File: src/rtl/barcode_tx.sv
`default_nettype none
// ============================================================================
//  Module   : barcode_tx
//  Purpose  : Serial barcode transmitter. Sends an 8-bit station ID, MSB
//             first, after a start cell. Every cell is 4*q clocks long and
//             begins with a falling edge of BC. A '1' is low q and high 3q,
//             a '0' is low 3q and high q, and the start cell is low 2q and
//             high 2q.
//  Options  : BARCODE_TX_ID_CHECK_EN - reject IDs with ID[7:6] != 2'b00
//             by pulsing err instead of starting a frame.
//  Revision : 1.0 - initial release
// ============================================================================
module barcode_tx (
  input  logic        clk,
  input  logic        rst_n,
  input  logic        send,
  input  logic [7:0]  ID,
  input  logic [19:0] quarter,
  output logic        BC,
  output logic        busy,
  output logic        done,
  output logic        err
);

  typedef enum logic [2:0] {
    IDLE     = 3'd0,
    START_LO = 3'd1,
    START_HI = 3'd2,
    BIT_LO   = 3'd3,
    BIT_HI   = 3'd4
  } state_t;

  state_t      r_state;
  logic [21:0] r_timer;     // clocks elapsed in the current phase
  logic [2:0]  r_bit_cnt;   // index of the data cell being sent
  logic [7:0]  r_shift;     // r_shift[7] is the bit currently on the line
  logic [19:0] r_hold;      // quarter-cell length latched for this frame

  logic [21:0] w_q1;
  logic [21:0] w_q2;
  logic [21:0] w_q3;
  logic [21:0] w_phase_last;
  logic        w_phase_end;
  logic        w_send_ok;
  logic        w_id_bad;

  // 22 bits hold 3 * (2^20 - 1) without overflow, so no phase ever wraps
  assign w_q1 = {2'b00, r_hold};
  assign w_q2 = {1'b0, r_hold, 1'b0};
  assign w_q3 = w_q1 + w_q2;

  // Last timer value of the current phase (phase length minus one)
  always_comb begin
    w_phase_last = '0;
    case (r_state)
      START_LO, START_HI: w_phase_last = w_q2 - 22'd1;
      BIT_LO:             w_phase_last = (r_shift[7] ? w_q1 : w_q3) - 22'd1;
      BIT_HI:             w_phase_last = (r_shift[7] ? w_q3 : w_q1) - 22'd1;
      default:            w_phase_last = '0;
    endcase
  end

  assign w_phase_end = (r_timer == w_phase_last);

  // A request on the done cycle is dropped so frames are separated by at
  // least one idle cycle; a zero quarter would give a degenerate frame.
  assign w_send_ok = send && (quarter != 20'd0) && !done;

`ifdef BARCODE_TX_ID_CHECK_EN
  assign w_id_bad = (ID[7:6] != 2'b00);
`else
  assign w_id_bad = 1'b0;
`endif

  // Frame sequencer with registered BC/busy/done/err
  always_ff @(posedge clk or negedge rst_n) begin
    if (!rst_n) begin
      r_state   <= IDLE;
      r_timer   <= '0;
      r_bit_cnt <= '0;
      r_shift   <= '0;
      r_hold    <= '0;
      BC        <= 1'b1;
      busy      <= 1'b0;
      done      <= 1'b0;
      err       <= 1'b0;
    end else begin
      done <= 1'b0;
      err  <= 1'b0;
      case (r_state)
        IDLE: begin
          r_timer <= '0;
          if (w_send_ok) begin
            if (w_id_bad) begin
              err <= 1'b1;
            end else begin
              r_shift   <= ID;
              r_hold    <= quarter;
              r_bit_cnt <= '0;
              r_state   <= START_LO;
              BC        <= 1'b0;
              busy      <= 1'b1;
            end
          end
        end

        START_LO: begin
          if (w_phase_end) begin
            r_timer <= '0;
            r_state <= START_HI;
            BC      <= 1'b1;
          end else begin
            r_timer <= r_timer + 22'd1;
          end
        end

        START_HI: begin
          if (w_phase_end) begin
            r_timer <= '0;
            r_state <= BIT_LO;
            BC      <= 1'b0;
          end else begin
            r_timer <= r_timer + 22'd1;
          end
        end

        BIT_LO: begin
          if (w_phase_end) begin
            r_timer <= '0;
            r_state <= BIT_HI;
            BC      <= 1'b1;
          end else begin
            r_timer <= r_timer + 22'd1;
          end
        end

        BIT_HI: begin
          if (w_phase_end) begin
            r_timer <= '0;
            r_shift <= {r_shift[6:0], 1'b0};
            if (r_bit_cnt == 3'd7) begin
              r_state <= IDLE;
              busy    <= 1'b0;
              done    <= 1'b1;
            end else begin
              r_bit_cnt <= r_bit_cnt + 3'd1;
              r_state   <= BIT_LO;
              BC        <= 1'b0;
            end
          end else begin
            r_timer <= r_timer + 22'd1;
          end
        end

        default: begin
          r_state <= IDLE;
          r_timer <= '0;
          BC      <= 1'b1;
          busy    <= 1'b0;
        end
      endcase
    end
  end

endmodule
`default_nettype wire

File: config.mk
export PLATFORM = asap7
export DESIGN_NAME = barcode_tx
export DESIGN_NICKNAME = d
export VERILOG_FILES = /design/src/rtl/barcode_tx.sv
export SDC_FILE = /design/constraint.sdc
export NUM_CORES = 1
export LEC_CHECK = 0
export ABC_CLOCK_PERIOD_IN_PS = 1110
export BUFFER_PORTS_ARGS = -buffer_cell BUFx2_ASAP7_75t_R
export CORE_ASPECT_RATIO = 0.8
export CORE_MARGIN = 1.2
export CORE_UTILIZATION = 64
export CORNER = BC
export CTS_CLUSTER_DIAMETER = 40
export DETAILED_ROUTE_END_ITERATION = 10
export GPL_TIMING_DRIVEN = 0
export PLACE_DENSITY = 0.84
export SLEW_MARGIN = 20
export SYNTH_ARGS = -nofsm -noshare
export SYNTH_HDL_FRONTEND = slang
export SYNTH_SLANG_ARGS = --single-unit
File: constraint.sdc
# times in ps, capacitances in fF
create_clock -name clk -period 1110 [get_ports clk]
set_clock_uncertainty 15 [all_clocks]
set_input_delay 166.5 -clock clk [delete_from_list [all_inputs] [get_ports clk]]
set_output_delay 166.5 -clock clk [all_outputs]
set_load 2 [all_outputs]
==> impl_metrics.env, run 1 <==
export IMPL_run_status="finished clean"
export IMPL_cts_tree="built"
export IMPL_synth_top_cells_by_area="DFFASRHQNx1 22%, AND3x1 5.1%, AO21x1 5.1%, OR3x1 5.1%, NAND2x1 4.8%"
export IMPL_n_fill_cell=872
export IMPL_dieArea_sq_um=229
export IMPL_synth_common_cells="61 x AND3x1, 61 x AO21x1, 60 x OR3x1, 59 x DFFASRHQNx1, 57 x NAND2x1"
export IMPL_post_cts_setup_buffers=0
export IMPL_setup_viol=0
export IMPL_finish_utilization_pct=72.2
export IMPL_fin_nets=991
export IMPL_coreArea_sq_um=157
export IMPL_clk_latency_ps=49
export IMPL_ys_ff_latch=59
export IMPL_synth_area_sq_um=104
export IMPL_cts_max_path_buffers=2
export IMPL_yosysUniqueCellTypes=54
export IMPL_crit_chain="AND2x2 > BUFx3 > NAND2x1 > BUFx6f > AND2x4 > BUFx2 > NOR3x1 > OR3x1 > OR5x1 > OR5x1 > OR5x1 > OR5x1 > BUFx6f > AND2x4 > OA33x2"
export IMPL_yosys_area_top_type="DFFASRHQNx1"
export IMPL_yosys_warnings=1
export IMPL_ys_flop_type="DFFASRHQNx1"
export IMPL_hold_viol=0
export IMPL_cp_common_cell="OR5x1"
export IMPL_post_drt_wl_per_cell_um=2.37
export IMPL_cp_start_kind="flop"
export IMPL_setup_tns_ps=0
export IMPL_clockRootBuffer="BUFx4"
export IMPL_rsz0062_at_grt="false"
export IMPL_crit_family="simple AND/OR/NAND/NOR gates"
export IMPL_hold_path_class="reg -> reg"
export IMPL_dr_pass1_iters=4
export IMPL_placed_cell_area_sq_um=111
export IMPL_numPortBuffers=33
export IMPL_diodes=0
export IMPL_grt_pass1_wl_um=3870
export IMPL_antenna_left=0
export IMPL_async_flop_share_pct=100
export IMPL_final_cell_area_sq_um=113
export IMPL_cp_end_kind="flop"
export IMPL_yosys_area_top_type_share_pct=21.5
export IMPL_dp_hpwl_um=1910
export IMPL_vias_per_cell=8.53
export IMPL_cp_arrival_ps=491
export IMPL_gp_congestion=0.629
export IMPL_route_detailed_drc=0
export IMPL_max_stage_delay_ps=63
export IMPL_drv_cap=0
export IMPL_worst_path_buf_inv=4
export IMPL_grt_pass1_vias=7522
export IMPL_io_pins=35
export IMPL_fp_dieW_um=16.6
export IMPL_max_freq_ghz=2.17
export IMPL_cts_htree_levels=3
export IMPL_hold_buffers=0
export IMPL_power_leakage_nw=68.0
export IMPL_postSynthCellCount=858
export IMPL_finalCriticalPeriod_ps=462
export IMPL_initial_utilization_pct=66.3
export IMPL_cts_sink_count=59
export IMPL_cts_made_buffers=9
export IMPL_slew_viol_final=0
export IMPL_ys_seq_area_share_pct=21.5
export IMPL_fin_crit_sh_pct=41.6
export IMPL_clk_pin_slew_ps=16
export IMPL_tightest_slew_ps=199
export IMPL_drive_gt1_share_pct=35.9
export IMPL_grt_start_max_net_pins=60
export IMPL_syn_to_final_growth_pct=8.89
export IMPL_drt_iter0_drc=255
export IMPL_slew_headroom_pct=37.8
export IMPL_wirelength_um=2480
export IMPL_grt_overflow_total=0
export IMPL_num_rows=41
export IMPL_place_inst=1031
export IMPL_crit_path_max_fanout=10
export IMPL_required_ps=1139
export IMPL_dieHeight_um=13.8
export IMPL_powerDensity_mw_per_mm2=9200
export IMPL_avgSynthCellArea_sq_um=0.121
export IMPL_cts_resized=0
export IMPL_worst_path_max_delay_cell="DFFASRHQNx1"
export IMPL_grt_usage_pct=12.8
export IMPL_crit_type="reg -> reg"
export IMPL_vias=8932
export IMPL_stdcell_count=1047
export IMPL_ir_drop_mv=3.85
-- layout make-up --
cell class / count / area (sq um) / share of cell area (%)
tie: 60 / 2.62 / 2.32
tap: 82 / 2.39 / 2.12
clock inverter: 2 / 0.190 / 0.168
clock buffer: 14 / 1.71 / 1.51
timing repair buffer: 33 / 2.41 / 2.13
inverter: 52 / 2.29 / 2.02
sequential: 59 / 22.4 / 19.8
buffer: 79 / 7.04 / 6.23
multi-input combinational: 666 / 72.0 / 63.7
-- cells in the final DEF (no fill, tap or decap), types with 41 or more instances in the layout --
master and instances:
AND2x2 54, AND3x1 61, AO21x1 61, BUFx2 74
DFFASRHQNx1 59, INVx1 51, NAND2x1 57, OA21x2 41
OR3x1 60, TIEHIx1 59
-- worst register-to-register path, delay by kind of cell (launching register included) --
kind | cells | stage delay [ps]
AND/OR/NAND/NOR | 10 | 259
AO/OA/AOI/OAI | 1 | 30
buffers and inverters | 4 | 90
flip-flops | 1 | 63
-- logic make-up after synthesis --
group,Yosys count,share of synthesized area [%]
and+or+nand+nor,378,34.9
AOI/OAI and AO/OA,246,28.0
buffers and inverters,131,8.99
DFF,59,21.5
xor gates and xnor gates,42,6.52
other,2,0.0843
-- sequential cells by signal (all words and copies together), names as in the netlist --
name       cells
r_state        3
busy           1
r_bit_cnt      3
r_hold        20
done           1
r_timer       22
BC             1
r_shift        8
-- per-stage QoR --
| step | total power, mW | hold slack [ps] | setup WS, ps |
|---|---|---|---|
| after floorplan | 0.865 | 23.2 | 693 |
| after CTS | 1.03 | 25.1 | 654 |
| after global routing | 1.07 | 26.4 | 638 |
| after detailed placement | 0.959 | 24.9 | 658 |
| after global placement | 0.955 | 24.3 | 658 |
| final | 1.04 | 24.6 | 648 |
-- path summary, 6_finish.rpt --
| check | from | end | slack [ps] | depth (start not counted) |
|---|---|---|---|---|
| setup / recovery | r_state[0]$_DFFE_PN0P_ | r_shift[3]$_DFFE_PN0P_ | 648 | 15 |
| hold / removal | BC$_DFFE_PN1P_ | BC$_DFFE_PN1P_ | 25 | 1 |
| setup reg to reg | r_state[0]$_DFFE_PN0P_ | r_shift[3]$_DFFE_PN0P_ | 648 | 15 |
| min in group asynchronous | rst_n | r_timer[1]$_DFF_PN0_ | 144 | 1 |
| hold reg to reg | BC$_DFFE_PN1P_ | BC$_DFFE_PN1P_ | 25 | 1 |
| max in group asynchronous | rst_n | BC$_DFFE_PN1P_ | 876 | 1 |
-- per-layer routing --
layer	wire length, um	up-vias	GRT usage, %
M6	4	0	0
M5	50	5	2.25
M4	376	54	4.09
M7	0	-	0
M1	-	3306	-
M3	1160	816	24.4
M2	883	4751	31.5
-- power breakdown --
group / switching, mW / leakage (nW) / internal, mW / total (mW)
combinational: 0.450 / 60.0 / 0.392 / 0.841
clock: 0.0321 / 1.53 / 0.0388 / 0.0710
sequential: 0.0242 / 6.47 / 0.103 / 0.127
Power figures use the tool's default switching activity.
==> run 2, diff against run 1 <==
--- a/config.mk
+++ b/config.mk
@@ -5,16 +5,16 @@
 export SDC_FILE = /design/constraint.sdc
 export NUM_CORES = 1
 export LEC_CHECK = 0
-export ABC_CLOCK_PERIOD_IN_PS = 1110
+export ABC_CLOCK_PERIOD_IN_PS = 381
 export BUFFER_PORTS_ARGS = -buffer_cell BUFx2_ASAP7_75t_R
 export CORE_ASPECT_RATIO = 0.8
 export CORE_MARGIN = 1.2
-export CORE_UTILIZATION = 64
+export CORE_UTILIZATION = 57
 export CORNER = BC
 export CTS_CLUSTER_DIAMETER = 40
 export DETAILED_ROUTE_END_ITERATION = 10
 export GPL_TIMING_DRIVEN = 0
-export PLACE_DENSITY = 0.84
+export PLACE_DENSITY = 0.8
 export SLEW_MARGIN = 20
 export SYNTH_ARGS = -nofsm -noshare
 export SYNTH_HDL_FRONTEND = slang
==> constraint.sdc (replaced) <==
# times in ps, capacitances in fF
create_clock -name clk -period 381 [get_ports clk]
set_clock_uncertainty 15 [all_clocks]
set_input_delay 57.15 -clock clk [delete_from_list [all_inputs] [get_ports clk]]
set_output_delay 57.15 -clock clk [all_outputs]
set_load 2 [all_outputs]
==> impl_metrics.env, run 2 (synthesized netlist as in run 1, its figures left out) <==
export IMPL_run_status="finished, violations left"
export IMPL_violations="setup timing"
export IMPL_finish_utilization_pct=68.9
export IMPL_clk_pin_slew_ps=18
export IMPL_max_flop_register="r_timer"
export IMPL_r2r_end="r_bit_cnt[0]$_DFFE_PN0P_"
export IMPL_power_leakage_nw=79.8
export IMPL_finalCriticalPeriod_ps=424
export IMPL_r2r_start="r_hold[5]$_DFFE_PN0P_"
export IMPL_final_cell_mix="81 x BUFx3, 61 x BUFx2"
export IMPL_min_from="quarter[0]"
export IMPL_cts_tree="built"
export IMPL_coreArea_sq_um=178
export IMPL_cts_max_path_buffers=2
export IMPL_num_rows=44
export IMPL_syn_to_final_growth_pct=18.3
export IMPL_grt_pass1_wl_um=4110
export IMPL_p_total_mw=3.40
export IMPL_dr_pass1_iters=4
export IMPL_reg2reg_slack_ps=-43
export IMPL_crit_path_max_fanout=6
export IMPL_setup_ws_ps=-42.5
export IMPL_ir_drop_mv=7.70
export IMPL_powerDensity_mw_per_mm2=27700
export IMPL_cts_made_buffers=9
export IMPL_grt_overflow_total=0
export IMPL_initial_utilization_pct=58.2
export IMPL_cp_start_kind="flop"
export IMPL_clk_latency_ps=48
export IMPL_combinationalPowerShare_pct=84.1
export IMPL_n_fill_cell=994
export IMPL_cts_sink_count=59
export IMPL_slew_headroom_pct=35.1
export IMPL_fin_nets=1063
export IMPL_antenna_left=0
export IMPL_worst_hold_slack_ps=9.32
export IMPL_fin_crit_sh_pct=111
export IMPL_crit_type="reg -> reg"
export IMPL_max_freq_ghz=2.36
export IMPL_clockPowerShare_pct=5.3
export IMPL_post_drt_wl_per_cell_um=2.43
export IMPL_hold_viol=0
export IMPL_grt_pass1_vias=7956
export IMPL_hold_path_class="in -> reg"
export IMPL_drv_cap=0
export IMPL_fp_dieW_um=17.5
export IMPL_grt_usage_pct=12.6
export IMPL_gp_congestion=0.608
export IMPL_setup_viol=39
export IMPL_cts_htree_levels=3
export IMPL_r2r_cells=17
export IMPL_drive_gt1_share_pct=42.2
export IMPL_cp_end_kind="flop"
export IMPL_slew_viol_final=0
export IMPL_vias_per_cell=8.41
export IMPL_grt_start_max_net_pins=60
export IMPL_dieHeight_um=14.5
export IMPL_min_delay_path_depth=2
export IMPL_final_common_cell="BUFx3"
export IMPL_required_ps=401
export IMPL_wirelength_um=2730
export IMPL_crit_start="r_hold[5]$_DFFE_PN0P_"
export IMPL_switching_share_pct=46.9
export IMPL_rsz0062_at_grt="true"
export IMPL_intPower_mw=1.81
export IMPL_drt_iter0_drc=264
export IMPL_whs_endpoint="r_hold[0]$_DFFE_PN0P_"
export IMPL_numPortBuffers=33
export IMPL_tightest_slew_ps=208
export IMPL_dieArea_sq_um=253
export IMPL_route_detailed_drc=0
export IMPL_vias=9464
export IMPL_reg_largest_list="r_timer (22), r_hold (20), r_shift (8)"
export IMPL_clockRootBuffer="BUFx4"
export IMPL_largest_reg_flops=22
export IMPL_io_pins=35
export IMPL_dp_hpwl_um=1980
export IMPL_switchingPower_mw=1.60
export IMPL_pwr_share_seq_pct=10.6
export IMPL_diodes=0
export IMPL_cp_arrival_ps=444
run 2: worst max path at each step:
| stage | end | slack (ps) | cells past startpoint |
|---|---|---|---|
| global placement | r_state[0]$_DFFE_PN0P_ | -54 | 16 |
| floorplan | r_timer[20]$_DFF_PN0_ | -29 | 14 |
| CTS | r_bit_cnt[0]$_DFFE_PN0P_ | -39 | 15 |
| finish | r_bit_cnt[0]$_DFFE_PN0P_ | -43 | 17 |
| global route | r_state[1]$_DFFE_PN0P_ | -48 | 15 |
| detailed placement | r_state[0]$_DFFE_PN0P_ | -56 | 16 |
run 2: cell type report:
cell class                      instances  area (sq um)  share of cell area [%]
Buffer                                 77          8.43                    6.86
Clock buffer                           11          1.17                   0.950
Clock inverter                          5         0.437                   0.356
Inverter                               52          2.36                    1.92
Multi-Input combinational cell        666          73.2                    59.6
Sequential cell                        59          22.4                    18.2
Tap cell                               88          2.57                    2.09
Tie cell                               60          2.62                    2.14
Timing Repair Buffer                  107          9.64                    7.85
run 2: per-layer routing:
layer  vias up  GRT usage [%]  wire length (um)
M4          62           3.57               419
M2        5111           31.6               952
M5           4           2.23                55
M1        3449              -                 -
M6           0              0                 1
M3         838           24.0              1300
M7           -              0                 0
run 2: timing repair:
action | in CTS | in global routing
cloned | 3 | 2
pin swaps | 29 | 23
setup buffers | 47 | 22
gates resized for setup | 35 | 15
hold buffers | 0 | 0
endpoints found under the setup margin | 39 | 39
endpoints found under the hold margin | 0 | 0
run 2: power groups by stage:
stage | logic [mW] | clock network, mW | registers, mW
floorplan | 2.24 | 0 | 0.369
global placement | 2.50 | 0 | 0.376
detailed placement | 2.51 | 0 | 0.379
CTS | 2.74 | 0.182 | 0.359
global route | 2.94 | 0.191 | 0.365
finish | 2.86 | 0.181 | 0.360
run 2: metrics by stage:
| stage | cells | cell area, sq um | setup TNS, ps | setup WS [ps] |
|---|---|---|---|---|
| global route | 1125 | 123 | -1642 | -47.7 |
| global placement | 1037 | 113 | -1623 | -53.5 |
| floorplan | 916 | 108 | -535 | -28.9 |
| finish | 1125 | 123 | -1379 | -42.5 |
| CTS | 1102 | 120 | -1272 | -38.8 |
| detailed placement | 1037 | 113 | -1708 | -56.3 |
run 2: worst max-delay path: stages (launching register included):
cell and delay (ps):
DFFASRHQNx1 58, BUFx3 20, BUFx3 14, AO21x1 19, NAND2x1 9, OR3x1 28
AND5x1 23, OR4x1 28, XNOR2x2 23, NAND2x1 9, AO21x1 16, OA211x2 28
XOR2x2 21, OR5x1 36, BUFx6f 19, BUFx12f 15, OAI21x1 9, OA21x2 17
==> run 3, diff against run 2 <==
--- a/config.mk
+++ b/config.mk
@@ -7,14 +7,16 @@
 export LEC_CHECK = 0
 export ABC_CLOCK_PERIOD_IN_PS = 381
 export BUFFER_PORTS_ARGS = -buffer_cell BUFx2_ASAP7_75t_R
+export CELL_PAD_IN_SITES_DETAIL_PLACEMENT = 0
+export CELL_PAD_IN_SITES_GLOBAL_PLACEMENT = 1
 export CORE_ASPECT_RATIO = 0.8
 export CORE_MARGIN = 1.2
-export CORE_UTILIZATION = 57
+export CORE_UTILIZATION = 45
 export CORNER = BC
 export CTS_CLUSTER_DIAMETER = 40
 export DETAILED_ROUTE_END_ITERATION = 10
 export GPL_TIMING_DRIVEN = 0
-export PLACE_DENSITY = 0.8
+export PLACE_DENSITY_LB_ADDON = 0.1
 export SLEW_MARGIN = 20
 export SYNTH_ARGS = -nofsm -noshare
 export SYNTH_HDL_FRONTEND = slang
==> impl_metrics.env, run 3 (synthesized netlist as in run 1, its figures left out) <==
export IMPL_run_status="finished, violations left"
export IMPL_violations="setup timing"
export IMPL_largest_reg_flops=22
export IMPL_finalCriticalPeriod_ps=426
export IMPL_clk_latency_ps=49
export IMPL_p_total_mw=3.42
export IMPL_drv_cap=0
export IMPL_io_pins=35
export IMPL_antenna_left=0
export IMPL_route_detailed_drc=0
export IMPL_grt_overflow_total=0
export IMPL_cp_arrival_ps=446
export IMPL_reg2reg_slack_ps=-45
export IMPL_pwr_share_seq_pct=10.4
export IMPL_tightest_slew_ps=207
export IMPL_worst_hold_slack_ps=7.19
export IMPL_final_common_cell="BUFx3"
export IMPL_fin_crit_sh_pct=112
export IMPL_grt_usage_pct=11.3
export IMPL_slew_headroom_pct=35.4
export IMPL_post_drt_wl_per_cell_um=2.64
export IMPL_vias_per_cell=8.39
export IMPL_numPortBuffers=33
export IMPL_r2r_cells=15
export IMPL_drt_iter0_drc=255
export IMPL_hold_buffers=0
export IMPL_cts_htree_levels=3
export IMPL_cp_end_kind="flop"
export IMPL_power_leakage_nw=80.0
export IMPL_clockRootBuffer="BUFx4"
export IMPL_drive_gt1_share_pct=42.5
export IMPL_slew_viol_final=0
export IMPL_hold_path_class="in -> reg"
export IMPL_stdcell_count=1140
export IMPL_clk_pin_slew_ps=20
export IMPL_dp_hpwl_um=2220
export IMPL_place_inst=1047
export IMPL_intPower_mw=1.80
export IMPL_switching_share_pct=47.4
export IMPL_min_delay_path_depth=2
export IMPL_max_freq_ghz=2.35
export IMPL_grt_pass1_wl_um=4530
export IMPL_cts_made_buffers=9
export IMPL_vias=9567
export IMPL_rsz0062_at_grt="true"
export IMPL_fp_dieW_um=19.4
export IMPL_final_cell_mix="77 x BUFx3, 66 x BUFx2, 59 x DFFASRHQNx1, 59 x TIEHIx1, 59 x AND3x1"
export IMPL_hold_viol=0
export IMPL_crit_path_max_fanout=8
export IMPL_crit_type="reg -> reg"
export IMPL_ir_drop_mv=6.39
export IMPL_cts_sink_count=59
export IMPL_dr_pass1_iters=4
export IMPL_powerDensity_mw_per_mm2=27600
export IMPL_dieHeight_um=16.0
export IMPL_cp_start_kind="flop"
export IMPL_wirelength_um=3010
export IMPL_clockPowerShare_pct=5.2
export IMPL_setup_ws_ps=-44.5
export IMPL_finish_utilization_pct=55.3
export IMPL_fin_nets=1068
export IMPL_cts_tree="built"
export IMPL_dieArea_sq_um=310
export IMPL_coreArea_sq_um=224
export IMPL_diodes=0
export IMPL_required_ps=401
export IMPL_grt_pass1_vias=8212
export IMPL_reg_largest_list="r_timer (22), r_hold (20), r_shift (8)"
export IMPL_cts_max_path_buffers=2
export IMPL_num_rows=49
export IMPL_initial_utilization_pct=46.4
export IMPL_setup_viol=39
export IMPL_combinationalPowerShare_pct=84.4
export IMPL_syn_to_final_growth_pct=19.1
export IMPL_gp_congestion=0.578
export IMPL_grt_start_max_net_pins=60
export IMPL_switchingPower_mw=1.62
export IMPL_max_flop_register="r_timer"
run 3: power by group through the flow:
| stage | logic (mW) | clock network, mW | registers, mW |
|---|---|---|---|
| after floorplan | 2.24 | 0 | 0.369 |
| after global placement | 2.53 | 0 | 0.377 |
| after detailed placement | 2.55 | 0 | 0.379 |
| after CTS | 2.80 | 0.180 | 0.356 |
| after global routing | 2.97 | 0.187 | 0.360 |
| final | 2.89 | 0.177 | 0.355 |
run 3: worst paths after layout:
path | startpoint | to
max reg2reg | r_hold[4]$_DFFE_PN0P_ | BC$_DFFE_PN1P_
min in group asynchronous | rst_n | r_shift[3]$_DFFE_PN0P_
max in group asynchronous | rst_n | BC$_DFFE_PN1P_
max | r_hold[4]$_DFFE_PN0P_ | BC$_DFFE_PN1P_
min reg2reg | BC$_DFFE_PN1P_ | BC$_DFFE_PN1P_
min | quarter[0] | r_hold[0]$_DFFE_PN0P_
run 3: critical path: stages, from the launching register on:
cell and delay (ps):
DFFASRHQNx1 51, BUFx6f 19, BUFx12f 14, BUFx3 12, OAI22x1 9, AOI22x1 26
AOI211x1 28, OR3x1 26, OA211x2 27, OR4x1 26, OR5x1 31, OR5x1 28
OR4x1 25, OA21x2 30, OR3x1 27, AOI21x1 9
run 3: per-layer routing:
metal,track usage (%),vias up,wire [um]
M1,-,3461,-
M5,1.62,0,44
M4,3.41,52,361
M2,28.2,5322,1190
M3,21.8,732,1410
M7,0,-,0
M6,0,0,0
run 3: area by class of cell:
class	instances	area, sq um
Tap cell	98	2.86
Inverter	52	2.35
Clock inverter	5	0.452
Timing Repair Buffer	110	9.64
Buffer	78	8.86
Tie cell	60	2.62
Multi-Input combinational cell	667	73.5
Sequential cell	59	22.4
Clock buffer	11	1.06
Fill cell	1229	99.9
run 3: through the flow:
stage / setup TNS [ps] / worst slack, ps / area (sq um)
after CTS: -1199 / -39.5 / 122
after global routing: -1700 / -52.1 / 124
after floorplan: -535 / -28.9 / 108
after global placement: -1793 / -59.8 / 113
after detailed placement: -1736 / -58.8 / 113
final: -1381 / -44.5 / 124
run 3: repair_timing:
item | in CTS | in global routing
endpoints found under the hold margin | 0 | 0
gates cloned | 7 | 2
gates resized for setup | 42 | 6
pin swaps | 37 | 20
setup buffers | 58 | 12
setup endpoints to repair | 39 | 39
